<file path="config.mk">
export PLATFORM = asap7
export DESIGN_NAME = fma_round_pack
export DESIGN_NICKNAME = d
export VERILOG_FILES = /design/src/rtl/fma_round_pack_pkg.sv /design/src/rtl/fma_round_pack_decide.sv /design/src/rtl/fma_round_pack.sv
export SDC_FILE = /design/constraint.sdc
export NUM_CORES = 1
export LEC_CHECK = 0
export ABC_AREA = 1
export BUFFER_PORTS_ARGS = -buffer_cell BUFx2_ASAP7_75t_R
export CORE_ASPECT_RATIO = 1.25
export CORE_MARGIN = 1
export CORE_UTILIZATION = 25
export CORNER = TC
export DETAILED_ROUTE_END_ITERATION = 16
export HOLD_SLACK_MARGIN = 10.0
export SYNTH_ARGS = -nofsm -noshare
export SYNTH_HDL_FRONTEND = slang
export SYNTH_SLANG_ARGS = --single-unit
</file>
<file path="constraint.sdc">
# times in ps, capacitances in fF
create_clock -name clk -period 470 [get_ports clk]
set_clock_uncertainty 10 [all_clocks]
set_input_delay 23.5 -clock clk [delete_from_list [all_inputs] [get_ports clk]]
set_output_delay 23.5 -clock clk [all_outputs]
set_load 5 [all_outputs]
</file>
<file path="src/rtl/fma_round_pack_pkg.sv">
// rtl/fma_round_pack_pkg.sv - shared widths, rounding encodings and binary32 constants for the FMA round/pack stage
package fma_round_pack_pkg;

    localparam int SIG_WIDTH = 23;
    localparam int EXP_WIDTH = 8;
    localparam int BIAS      = 127;

    // Derived widths: normalized significand carries hidden + fraction + G/R/S,
    // incoming exponent has two extra bits for signed overflow/underflow headroom.
    localparam int SIG_IN_W  = SIG_WIDTH + 4;
    localparam int EXP_IN_W  = EXP_WIDTH + 2;
    localparam int RES_W     = SIG_WIDTH + EXP_WIDTH + 1;
    localparam int SUM_W     = SIG_WIDTH + 2;

    // Largest finite biased exponent is 2*BIAS; anything at or above the next
    // value lands in the all-ones exponent field.
    localparam int EXP_MAX_FINITE = 2 * BIAS;
    localparam int EXP_OVF        = EXP_MAX_FINITE + 1;

    typedef enum logic [1:0] {
        RND_RNE = 2'b00,
        RND_RTZ = 2'b01,
        RND_RUP = 2'b10,
        RND_RDN = 2'b11
    } rnd_mode_e;

    // Magnitudes only (sign is prepended by the user).
    localparam logic [RES_W-2:0] POS_INF        = {{EXP_WIDTH{1'b1}}, {SIG_WIDTH{1'b0}}};
    localparam logic [RES_W-2:0] MAX_FINITE_MAG = {{(EXP_WIDTH-1){1'b1}}, 1'b0, {SIG_WIDTH{1'b1}}};

    // Bit positions inside out_flags = {overflow, underflow, inexact}.
    localparam int FLAG_OV = 2;
    localparam int FLAG_UF = 1;
    localparam int FLAG_NX = 0;

    // Saturated result on overflow: infinity when the mode rounds away from
    // zero for this sign, otherwise the largest finite magnitude.
    function automatic logic [RES_W-1:0] overflow_value(input logic sign, input logic [1:0] mode);
        logic to_inf;
        case (mode)
            RND_RNE: to_inf = 1'b1;
            RND_RTZ: to_inf = 1'b0;
            RND_RUP: to_inf = ~sign;
            default: to_inf = sign;
        endcase
        return {sign, (to_inf ? POS_INF : MAX_FINITE_MAG)};
    endfunction

endpackage

</file>
<file path="src/rtl/fma_round_pack_decide.sv">
// rtl/fma_round_pack_decide.sv - combinational rounding decision (fma_round_decide) from L/G/T, sign and mode
module fma_round_decide
    import fma_round_pack_pkg::*;
(
    input  logic       lsb,
    input  logic       guard,
    input  logic       tail,
    input  logic       sign,
    input  logic [1:0] rnd_mode,
    output logic       inc,
    output logic       inexact
);

    // Increment decision per rounding mode; any discarded bit makes the result inexact.
    always_comb begin
        inexact = guard | tail;
        case (rnd_mode)
            RND_RNE: inc = guard & (tail | lsb);
            RND_RTZ: inc = 1'b0;
            RND_RUP: inc = ~sign & (guard | tail);
            RND_RDN: inc = sign & (guard | tail);
            default: inc = 1'b0;
        endcase
    end

endmodule

</file>
<file path="src/rtl/fma_round_pack.sv">
// rtl/fma_round_pack.sv - two-stage round and pack of the binary32 FMA result; FPFMA_EXC_FLAGS_EN enables out_flags
module fma_round_pack
    import fma_round_pack_pkg::*;
(
    input  logic                clk,
    input  logic                rst_n,
    input  logic                in_valid,
    output logic                in_ready,
    input  logic [SIG_IN_W-1:0] in_sig,
    input  logic [EXP_IN_W-1:0] in_exp,
    input  logic                in_sign,
    input  logic                in_special,
    input  logic [RES_W-1:0]    in_special_val,
    input  logic [1:0]          rnd_mode,
    output logic                out_valid,
    input  logic                out_ready,
    output logic [RES_W-1:0]    out_result,
    output logic [2:0]          out_flags
);

    localparam logic signed [EXP_IN_W:0] EXP_OVF_S = (EXP_IN_W+1)'(EXP_OVF);

    // Stage 1 registers
    logic                v1_q, v1_d;
    logic [SUM_W-1:0]    sum1_q, sum1_d;
    logic                hidden1_q, hidden1_d;
    logic                sign1_q, sign1_d;
    logic [EXP_IN_W-1:0] exp1_q, exp1_d;
    logic                special1_q, special1_d;
    logic [RES_W-1:0]    sval1_q, sval1_d;
    logic [1:0]          rnd1_q, rnd1_d;

    // Stage 2 registers
    logic                v2_q, v2_d;
    logic [RES_W-1:0]    result_q, result_d;

    logic s2_accept;
    logic s1_load;
    logic inc;
    logic inexact_raw;

    fma_round_decide u_decide (
        .lsb      (in_sig[3]),
        .guard    (in_sig[2]),
        .tail     (in_sig[1] | in_sig[0]),
        .sign     (in_sign),
        .rnd_mode (rnd_mode),
        .inc      (inc),
        .inexact  (inexact_raw)
    );

    // Handshake: stage 2 drains when downstream takes it or it is empty;
    // stage 1 advances when empty or stage 2 is taking its contents.
    always_comb begin
        s2_accept = out_ready | ~v2_q;
        s1_load   = ~v1_q | s2_accept;
        in_ready  = s1_load;
    end

    // Stage 1: apply the rounding increment and capture the context for packing.
    always_comb begin
        v1_d       = v1_q;
        sum1_d     = sum1_q;
        hidden1_d  = hidden1_q;
        sign1_d    = sign1_q;
        exp1_d     = exp1_q;
        special1_d = special1_q;
        sval1_d    = sval1_q;
        rnd1_d     = rnd1_q;
        if (s1_load) begin
            v1_d = in_valid;
            if (in_valid) begin
                sum1_d     = {1'b0, in_sig[SIG_IN_W-1:3]} + SUM_W'(inc);
                hidden1_d  = in_sig[SIG_IN_W-1];
                sign1_d    = in_sign;
                exp1_d     = in_exp;
                special1_d = in_special;
                sval1_d    = in_special_val;
                rnd1_d     = rnd_mode;
            end
        end
    end

    // Stage 2 datapath: absorb significand carry-out, then classify the result.
    logic signed [EXP_IN_W:0] exp_r;
    logic [SIG_WIDTH-1:0]     frac;
    logic                     is_zero_in;
    logic                     is_ovf;
    logic                     is_unf;
    logic [RES_W-1:0]         packed_val;

    always_comb begin
        exp_r = $signed({exp1_q[EXP_IN_W-1], exp1_q})
              + $signed({{EXP_IN_W{1'b0}}, sum1_q[SUM_W-1]});
        frac  = sum1_q[SUM_W-1] ? '0 : sum1_q[SIG_WIDTH-1:0];
        is_zero_in = ~special1_q & ~hidden1_q;
        is_ovf     = ~exp_r[EXP_IN_W] && (exp_r >= EXP_OVF_S);
        is_unf     = exp_r[EXP_IN_W] || (exp_r == '0);
        if (special1_q) begin
            packed_val = sval1_q;
        end else if (is_zero_in) begin
            packed_val = {sign1_q, {(RES_W-1){1'b0}}};
        end else if (is_ovf) begin
            packed_val = overflow_value(sign1_q, rnd1_q);
        end else if (is_unf) begin
            packed_val = {sign1_q, {(RES_W-1){1'b0}}};
        end else begin
            packed_val = {sign1_q, exp_r[EXP_WIDTH-1:0], frac};
        end
    end

    // Stage 2: load the packed word when stage 1 hands over a valid result.
    always_comb begin
        v2_d     = v2_q;
        result_d = result_q;
        if (s2_accept) begin
            v2_d = v1_q;
            if (v1_q) begin
                result_d = packed_val;
            end
        end
    end

`ifdef FPFMA_EXC_FLAGS_EN
    logic nx1_q, nx1_d;
    logic [2:0] flags_q, flags_d;

    // Exception flags follow the same classification priority as the packed value.
    always_comb begin
        nx1_d   = nx1_q;
        flags_d = flags_q;
        if (s1_load && in_valid) begin
            nx1_d = inexact_raw;
        end
        if (s2_accept && v1_q) begin
            flags_d = '0;
            if (special1_q || is_zero_in) begin
                flags_d = '0;
            end else if (is_ovf) begin
                flags_d[FLAG_OV] = 1'b1;
                flags_d[FLAG_NX] = 1'b1;
            end else if (is_unf) begin
                flags_d[FLAG_UF] = 1'b1;
                flags_d[FLAG_NX] = 1'b1;
            end else begin
                flags_d[FLAG_NX] = nx1_q;
            end
        end
    end

    // Flag registers share stage timing with the result.
    always_ff @(posedge clk or negedge rst_n) begin
        if (!rst_n) begin
            nx1_q   <= 1'b0;
            flags_q <= '0;
        end else begin
            nx1_q   <= nx1_d;
            flags_q <= flags_d;
        end
    end

    assign out_flags = flags_q;

    logic unused_sum_msb;
    assign unused_sum_msb = sum1_q[SIG_WIDTH];
`else
    assign out_flags = 3'b000;

    logic unused_bits;
    assign unused_bits = ^{inexact_raw, sum1_q[SIG_WIDTH]};
`endif

    // Pipeline state registers; reset discards anything in flight.
    always_ff @(posedge clk or negedge rst_n) begin
        if (!rst_n) begin
            v1_q       <= 1'b0;
            sum1_q     <= '0;
            hidden1_q  <= 1'b0;
            sign1_q    <= 1'b0;
            exp1_q     <= '0;
            special1_q <= 1'b0;
            sval1_q    <= '0;
            rnd1_q     <= 2'b00;
            v2_q       <= 1'b0;
            result_q   <= '0;
        end else begin
            v1_q       <= v1_d;
            sum1_q     <= sum1_d;
            hidden1_q  <= hidden1_d;
            sign1_q    <= sign1_d;
            exp1_q     <= exp1_d;
            special1_q <= special1_d;
            sval1_q    <= sval1_d;
            rnd1_q     <= rnd1_d;
            v2_q       <= v2_d;
            result_q   <= result_d;
        end
    end

    assign out_valid  = v2_q;
    assign out_result = result_q;

endmodule

</file>
==> run metrics, run 1 <==
status finished, final reports clean; Clk network pwr share a little under a quarter; post-synthesis xor/xnor area fraction 2.62%; sw power about 0.30 mW; unrepaired setup endpoints after global routing false; RD Place Congestion approximately 0.55; Slew @ Worst Pin 253 ps; final setup fails 0; fillers 1841; Synth-to-Final Area Change 32.9%; M3 WL 1050 um; maximum clock frequency about 2.5 GHz; vias between 6000 and 7000; M4 Wirelength 121 um; critical path's slowest cell DFFASRHQNx1; clock buffer count from CTS 9; PD cells 6540 nW/um^2; Most used DFF post-synth DFFASRHQNx1; ys async rst share between 90% and 100%; CTS clk-pin slew, worst paths about 19 ps; switch share roughly 38%; Combinational Power Share about two fifths; Multi-input gate area around 45 sq um; Die H about 23 um; Synth Register Bits between 100 and 150; leakage power approximately 77 nW; setup_tns 0 ps; # diodes 0; I/O Pins around 110; post-synth top area share ~43%; Port-buffer cells 110; Yosys warning count 1; CP max FO 27; Rel. slew slack 21.1%; compound-cell area share of the yosys netlist approximately 22%; peak supply drop approximately 1.9 mV; TritonCTS clock tree done; Final ANT Viol Nets 0; largest net degree at the start of global routing 73; Worst setup EP type flop; Setup CP Type reg -> reg; synthesized cell area between 90 and 100 sq um; row count between 70 and 80; Skew-Pair Late Insertion Delay between 50 and 60 ps; share of cells above drive strength 1 a little over a third; WL final roughly 2100 um; clk buf depth 2; total die area around 450 sq um; storage element area 39.8 sq um; dominant cell by count in the synthesized netlist NOR2x1; clock tree sinks ~110; Die W 19.1 um; dominant cell type by area after synthesis DFFASRHQNx1; Routed WL per cell about 1.7 um; WP data required around 500 ps; number of placed cells counting well taps 1026; worst-path cell chain BUFx3, XNOR2x2, OR4x1, NOR2x1, NAND2x1, AO21x2, BUFx3, OAI21x1, NAND2x1, AOI21x1; Final Cycle Share a little over four fifths; Netlist cell types 36; Crit path arrival time between 400 and 500 ps; initial DRC count 77; Top Layer Used M5; remaining global-route overflow 0; Seq/Total Area, Yosys between 40% and 50%; biggest cell delay along the critical path around 68 ps; wl on M2 approximately 840 um; Core Area approximately 360 sq um; Flop pwr share between 30 and 40%; Setup crit start kind flop; DR vias/cell approximately 5.8; nets ~1100; max_cap viols 0; Adder-Cell Fraction of Synth Area 0%; top cells by count, synth NOR2x1, DFFASRHQNx1, INVx1; first-pass GRT wire length between 3000 and 4000 um; Internal 0.497 mW; cts repair resizes 0; Avg Inst Size Synth between 0.1 and 0.15 sq um; Tmin final just under 400 ps; number of global-route vias before repair about 6700; largest cells by area after synthesis DFFASRHQNx1, NOR2x1, AO21x1, NAND2x1, OAI21x1; All-Layer GR Usage 5.90%; main combinational cell family by area after synthesis simple AND/OR/NAND/NOR gates; Finished Layout Cells around 1200; DP Wirelength 1580 um; H-tree lvl count 3; 1st-pass router iterations 3; Max Slew Vio Count 0; final hold vios 0; Hold Crit Class in -> reg; number of remaining DRC errors 0; CTS root buf BUFx8; Post-Synthesis Cells 677; simple-gate share of the synthesized area about a quarter; Initial Utilization roughly a quarter
[through the flow]
step	hold slack (ps)	area (sq um)	worst slack, ps	power, mW	utilization, %
2_1_floorplan	-7.66	96.4	91.7	0.530	-
3_3_place_gp	28.7	107	77.9	0.588	29.4
3_5_place_dp	29.2	107	74.3	0.590	29.4
4_1_cts	10.1	122	77.5	0.804	33.5
5_1_grt	10.4	122	62.2	0.829	33.5
6_report	12.1	122	75.1	0.797	33.5
[layout make-up]
class	instances	area share [%]
Inverter	83	3.01
Timing Repair Buffer	293	17.8
Tap cell	158	3.78
Tie cell	108	3.87
Sequential cell	105	32.6
Multi-Input combinational cell	452	36.9
Clock inverter	3	0.215
Clock buffer	13	1.75
[per-layer routing]
metal  up-vias  track usage (%)
M2        3839             12.9
M4          75             1.62
M7           -                0
M5           0             2.44
M3         263             11.9
M6           0                0
M1        2816                -
[sequential cells by signal, summed over array words and instances, names as in the netlist]
| register | count |
|---|---|
| sum1_q | 24 |
| exp1_q | 10 |
| v1_q | 1 |
| out_valid | 1 |
| sval1_q | 32 |
| out_result | 32 |
| rnd1_q | 2 |
| special1_q | 1 |
| sign1_q | 1 |
| hidden1_q | 1 |
[power groups by stage]
stage / registers, mW / clock network (mW) / logic, mW
5_1_grt: 0.302 / 0.194 / 0.333
4_1_cts: 0.300 / 0.187 / 0.317
6_report: 0.300 / 0.182 / 0.315
3_5_place_dp: 0.306 / 0 / 0.284
2_1_floorplan: 0.302 / 0 / 0.227
3_3_place_gp: 0.306 / 0 / 0.283
[layout by cell type, fill, tap and decap left out, drive strengths merged, types with 2 or more instances in the layout]
master     instances
DFFASRHQN        105
OAI21             44
AND2              11
AND4               8
INV               86
XOR2              13
OR4                2
TIELO              3
BUF              306
AO21              73
NAND3              4
OR2               12
NOR2             113
AND3              10
NOR3               6
OAI22              2
OR3               10
NAND2             66
TIEHI            105
AO22               3
OA21              33
AND5               3
AOI21             34
XNOR2              2
[worst paths after layout]
path	depth (start not counted)	slack [ps]	from	to
setup / recovery	10	75	sum1_q[24]	out_result[10]
hold / removal	4	12	in_special_val[15]	sval1_q[15]
setup reg to reg	10	75	sum1_q[24]	out_result[10]
hold reg to reg	1	46	sum1_q[13]	sum1_q[13]
max in group asynchronous	4	341	rst_n	sum1_q[12]
min in group asynchronous	4	15	rst_n	out_result[27]
[logic make-up (layout without fill, tap and decap cells)]
kind of cell           after synthesis  in the layout
AND/OR/NAND/NOR                    245            245
buffers and inverters              118            392
flip-flops                         105            105
XOR/XNOR                            15             15
AO/OA/AOI/OAI                      192            192
other                                2            108
[critical path: cells and delay by family, from the launching register on]
kind                      cells  cell delay, ps
AOI/OAI and AO/OA             3              67
xor gates and xnor gates      1              47
buffers and inverters         2              94
DFF                           1              68
and+or+nand+nor               4              73
[what timing repair did]
item	CTS	global route
endpoints found under the setup margin	0	0
hold buffers	171	2
setup buffers	0	0
endpoints found under the hold margin	121	2
(Power assumes the default switching activity.)
==> run 2, diff against run 1 <==
==> constraint.sdc (replaced) <==
# times in ps, capacitances in fF
create_clock -name clk -period 365 [get_ports clk]
set_clock_uncertainty 10 [all_clocks]
set_input_delay 18.25 -clock clk [delete_from_list [all_inputs] [get_ports clk]]
set_output_delay 18.25 -clock clk [all_outputs]
set_load 5 [all_outputs]
==> run 2 against run 1 <==
Effect of this change:
- total power up 34%
- die area did not move
- design area increased by 3.6%
- critical endpoint is now out_result[19]
- sequential share of layout area fell by 1.1 points
- worst setup slack got worse by 70 ps
- highest routed layer unchanged
- global-route usage increased by 0.10 points
==> run metrics, run 2 (synthesis results as in run 1) <==
clk buf depth 2 (unchanged); Final ANT Viol Nets 0 (unchanged); TritonCTS clock tree done; Max Slew Vio Count 0 (unchanged); 1st-pass router iterations 4 (+1); remaining global-route overflow 0 (unchanged); total power 1.07 mW (+34%); Port-buffer cells 110 (unchanged); Slew @ Worst Pin 268 ps (+15.2 ps); sw power 0.392 mW (+31%); PD cells 8480 nW/um^2 (+30%); switch share 36.6% (-0.96 points); number of remaining DRC errors 0 (unchanged); status finished, final reports clean; worst hold slack 2.72 ps (-9.40 ps); final setup fails 0 (unchanged); All-Layer GR Usage 6.00% (+0.10 points); number of global-route vias before repair 6959 (+4.5%); Internal 0.679 mW (+37%); R2R setup slack 5 ps (-70 ps); Worst setup EP type flop; most frequent cells in the layout BUFx2, NOR2x1, DFFASRHQNx1, TIEHIx1, INVx1; Synth-to-Final Area Change 37.7%; reg-to-reg critical path endpoint out_result[19]; clock tree sinks 105 (unchanged); # diodes 0 (unchanged); DR vias/cell 5.66 (-1.7%); WL final 2140 um (+1.7%); share of cells above drive strength 1 39.2% (+2.6 points); Setup CP Type reg -> reg; M4 Use GR 1.46% (-0.16 points); CTS root buf BUFx8; Die H 23.4 um (unchanged); Skew-Pair Late Insertion Delay 58 ps (about the same); Setup crit start kind flop; Initial Utilization 25.2% (unchanged); most used routing layer M2; DP Wirelength 1600 um (+0.94%); first-pass GRT wire length 3450 um (+2.7%); M2 Use GR 13.3% (+0.40 points); unrepaired setup endpoints after global routing true; final hold vios 0 (unchanged); clock buffer count from CTS 9 (unchanged); Combinational Power Share 40.3% (+0.8 points); Die W 19.1 um (unchanged); DP Area 109 sq um (+1.5%); Routed WL per cell 1.71 um (-1.4%); max_cap viols 0 (unchanged); initial DRC count 98 (+27%); commonest non-fill, non-tap cell in the layout BUFx2; leakage power 83.9 nW (+8.3%); vias 7090 (+1.4%); WP data required 394 ps (-104 ps); CTS clk-pin slew, worst paths 19 ps (about the same); Flop pwr share 35.9% (-1.7 points); I/O Pins 114 (unchanged); Core Area 364 sq um (unchanged); RD Place Congestion 0.562 (+1.5%); H-tree lvl count 3 (unchanged); GRT M3 Usage 12.1% (+0.22 points); setup_tns 0 ps (unchanged); design area 126 sq um (+3.6%); maximum clock frequency 2.78 GHz (+9.7%); Critical Path End out_result[19]; Rel. slew slack 16.3% (-4.8 points); Crit path arrival time 389 ps (-34 ps); CP startpoint sum1_q[24]; total die area 448 sq um (unchanged); row count 79 (unchanged); largest net degree at the start of global routing 106 (+45%); worst reg2reg path startpoint sum1_q[24]; peak supply drop 2.46 mV (+33%); Hold Crit Class in -> async; nets 1167 (+3.4%); Final Cycle Share 98.6% (+15 points); CP max FO 8 (-70%); Clk network pwr share 23.8% (+1.0 points); Tmin final 360 ps (-34.9 ps); worst reg-to-reg path cell count 13 (+3)
-- run 2: critical path, cell delays in order, from the launching register on --
cell         delay (ps)
DFFASRHQNx1          72
NOR2x2               21
NAND2x2              20
NOR2x1               20
NAND2x1              21
AND2x2               25
AO21x1               22
AO21x2               25
INVx4                10
NAND2x2              14
AND2x4               30
BUFx6f               25
NAND2x1              11
AOI21x1              12
-- run 2: how the worst min path moves through the flow --
stage,from,endpoint,slack [ps],cells past startpoint
after floorplan,rst_n,exp1_q[0],-13,0
final,rst_n,sum1_q[9],3,4
after CTS,in_sig[12],sum1_q[9],11,5
after global placement,out_ready,out_valid,24,2
after detailed placement,out_ready,out_valid,24,2
after global routing,in_sig[5],sum1_q[2],11,4
-- run 2: area by class of cell --
cell class,instances,area (sq um)
fill,1842,238
tap,158,4.61
clock buffer,14,2.51
sequential,105,39.8
inverter,83,3.69
clock inverter,2,0.190
multi-input combinational,452,45.2
timing repair buffer,331,25.6
tie,108,4.72
-- run 2: repair_timing --
item | CTS | global route
hold buffers | 193 | 0
setup buffers | 0 | 7
resized for setup | 0 | 6
endpoints found under the hold margin | 177 | 0
endpoints found under the setup margin | 0 | 20
-- run 2: layer usage --
| metal | wire (um) | part of all wire [%] |
|---|---|---|
| M7 | 0 | 0 |
| M4 | 111 | 5.2 |
| M2 | 865 | 40 |
| M6 | 0 | 0 |
| M5 | 88 | 4.1 |
| M3 | 1080 | 50 |
-- run 2: per-stage QoR --
stage / utilization [%] / std cells / setup WS, ps
2_1_floorplan: - / 783 / -9.97
4_1_cts: 34.4 / 1246 / 3.21
5_1_grt: 34.7 / 1253 / -7.09
6_report: 34.7 / 1253 / 4.99
3_5_place_dp: 29.8 / 1037 / 1.94
3_3_place_gp: 29.8 / 1037 / 4.86
-- run 2: power groups by stage --
stage | clock network [mW] | registers [mW] | logic (mW)
floorplan | 0 | 0.389 | 0.293
global placement | 0 | 0.392 | 0.375
detailed placement | 0 | 0.392 | 0.377
CTS | 0.259 | 0.385 | 0.426
global route | 0.268 | 0.388 | 0.456
finish | 0.255 | 0.385 | 0.432
==> run 3, diff against run 2 <==
==> constraint.sdc (replaced) <==
# times in ps, capacitances in fF
create_clock -name clk -period 290 [get_ports clk]
set_clock_uncertainty 10 [all_clocks]
set_input_delay 14.5 -clock clk [delete_from_list [all_inputs] [get_ports clk]]
set_output_delay 14.5 -clock clk [all_outputs]
set_load 5 [all_outputs]
==> run 3 against run 2 <==
Effect of this change:
- the run now ends with negative setup slack unresolved
- worst setup slack worse by 60 ps
- design area grew 2.7%
- sequential power rose by 25%
- total power is 24% higher
- worst hold slack better by 8.8 ps
- maximum frequency grew 4.2%
- clock power rose by 15%
- critical path type unchanged
- largest cell class unchanged
==> run metrics, run 3 (synthesis results as in run 1) <==
worst reg-to-reg path cell count 12 (-1); Die W 19.1 um (unchanged); Hold Crit Class in -> reg; final hold vios 0 (unchanged); commonest non-fill, non-tap cell in the layout BUFx2; status complete, but fails checks; DR vias/cell 5.67 (+0.21%); Tmin final 345 ps (-14.6 ps); CTS clk-pin slew, worst paths 21 ps (about the same); DP Area 112 sq um (+3.2%); nets 1205 (+3.3%); DP Wirelength 1640 um (+2.8%); leakage power 89.3 nW (+6.4%); WL final 2200 um (+2.5%); vias 7320 (+3.2%); max_cap viols 0 (unchanged); unrepaired setup endpoints after global routing true; remaining global-route overflow 0 (unchanged); RD Place Congestion 0.572 (+1.7%); H-tree lvl count 3 (unchanged); most frequent cells in the layout BUFx2, NOR2x1, DFFASRHQNx1, TIEHIx1, INVx1; CP max FO 11 (+3); number of remaining DRC errors 0 (unchanged); Finished Layout Cells 1291 (+3.0%); All-Layer GR Usage 6.08% (+0.076 points); worst-path cell chain NOR2x2, NAND2x2, NOR2x2, NAND2x1, XOR2x2, NAND2x1, AO21x2, INVx4, NAND2x2, AND2x6, NAND2x1, AOI21x1; Die H 23.4 um (unchanged); Slew @ Worst Pin 121 ps (-147 ps); critical path's slowest cell DFFASRHQNx1; Setup CP Type reg -> reg; I/O Pins 114 (unchanged); Initial Utilization 25.2% (unchanged); Setup WS post-layout -55.4 ps (-60.4 ps); total die area 448 sq um (unchanged); row count 79 (unchanged); worst hold start in_sig[3]; peak supply drop 2.57 mV (+4.1%); design area 130 sq um (+2.7%); number of global-route vias before repair 7122 (+2.3%); M3 WL 1120 um (+3.4%); largest net degree at the start of global routing 72 (-32%); total power 1.33 mW (+24%); WP data required 318 ps (-75 ps); reg-to-reg critical path endpoint out_result[17]; Routed WL per cell 1.70 um (-0.54%); Core Area 364 sq um (unchanged); worst reg2reg path startpoint sum1_q[24]; number of placed cells counting well taps 1075 (+3.7%); Combinational Power Share 41.7% (+1.4 points); M4 Wirelength 125 um (+13%); initial DRC count 127 (+30%); Most common cell on crit path NAND2x1; final setup fails 30 (+30); Crit path arrival time 374 ps (-15 ps); Final Cycle Share 119% (+20 points); clk buf depth 2 (unchanged); sw power 0.494 mW (+26%); TritonCTS clock tree done; switch share 37.1% (+0.48 points); Hold EP sum1_q[0]; CTS root buf BUFx8; R2R setup slack -55 ps (-60 ps); Synth-to-Final Area Change 41.5%; # diodes 0 (unchanged); Port-buffer cells 110 (unchanged); Buf+Inv Stages, Crit Path 1 (-1); Internal 0.838 mW (+23%); 1st-pass router iterations 4 (unchanged); biggest cell delay along the critical path 69 ps (-4 ps); clock tree sinks 105 (unchanged); wl on M2 860 um (-0.58%); Final ANT Viol Nets 0 (unchanged); maximum clock frequency 2.89 GHz (+4.2%); clock buffer count from CTS 9 (unchanged); Flop pwr share 36.2% (+0.3 points); Worst path depth 12 (-1); share of cells above drive strength 1 41.1% (+2.0 points); Worst setup EP type flop; Rel. slew slack 62.3% (+46 points); hold path cells 5; failing checks negative setup slack; first-pass GRT wire length 3500 um (+1.3%); cell family with the largest share of critical-path delay simple AND/OR/NAND/NOR gates; Max Slew Vio Count 0 (unchanged); final core utilization 35.7% (+0.95 points); Skew-Pair Late Insertion Delay 57 ps (about the same); Setup crit start kind flop; PD cells 10300 nW/um^2 (+21%); Clk network pwr share 22.0% (-1.8 points)
run 3: cell count changes in the layout (fill, tap and decap cells not counted), sizes merged:
| cell | before | now |
|---|---|---|
| AND2 | 11 | 13 |
| BUF | 345 | 380 |
| INV | 85 | 86 |
run 3: worst reg2reg max path, delay by kind of cell (launching register included):
kind	cells	stage delay, ps
and+or+nand+nor	8	159
DFF	1	69
AOI/OAI and AO/OA	2	43
xor gates and xnor gates	1	34
buffers and inverters	1	12
run 3: per-stage QoR:
stage,hold WS (ps),TNS (ps),setup WS [ps]
after floorplan,-16.7,-2294,-84.8
after global placement,8.14,-1780,-66.7
after detailed placement,7.94,-1862,-70.0
after CTS,10.0,-1493,-55.2
after global routing,10.7,-1942,-69.2
final,11.5,-1537,-55.4
run 3: final cells by class:
cell class	instances	area, sq um
Clock buffer	13	2.13
Clock inverter	3	0.262
Fill cell	1834	234
Inverter	83	3.69
Multi-Input combinational cell	454	45.5
Sequential cell	105	39.8
Tap cell	158	4.61
Tie cell	108	4.72
Timing Repair Buffer	367	29.1
run 3: how the worst max path moves through the flow:
stage	end	slack, ps	start
finish	out_result[17]	-55	sum1_q[24]
global placement	out_result[9]	-67	exp1_q[0]
CTS	out_result[6]	-55	exp1_q[0]
floorplan	out_result[3]	-85	sum1_q[24]
detailed placement	out_result[12]	-70	exp1_q[0]
global route	out_result[5]	-69	sum1_q[24]
run 3: routing by layer:
metal / up-vias / share of wire [%] / global-route usage, %
M1: 2970 / - / -
M2: 4018 / 39 / 13.0
M3: 257 / 51 / 12.6
M4: 75 / 5.7 / 1.72
M5: 0 / 4.3 / 2.24
M6: 0 / 0 / 0
M7: - / 0 / 0
run 3: repair_timing:
action | in CTS | in global routing
hold buffers | 195 | 0
setup buffers | 0 | 3
pin swaps | 1 | 10
endpoints found under the hold margin | 177 | 0
gates resized for setup | 3 | 9
setup endpoints to repair | 30 | 71
gates cloned | 1 | 2
run 3: power groups by stage:
stage	Sequential (mW)	Clock [mW]	Combinational, mW
2_1_floorplan	0.490	0	0.369
3_3_place_gp	0.492	0	0.491
3_5_place_dp	0.492	0	0.492
4_1_cts	0.483	0.299	0.553
5_1_grt	0.487	0.311	0.587
6_report	0.483	0.294	0.556
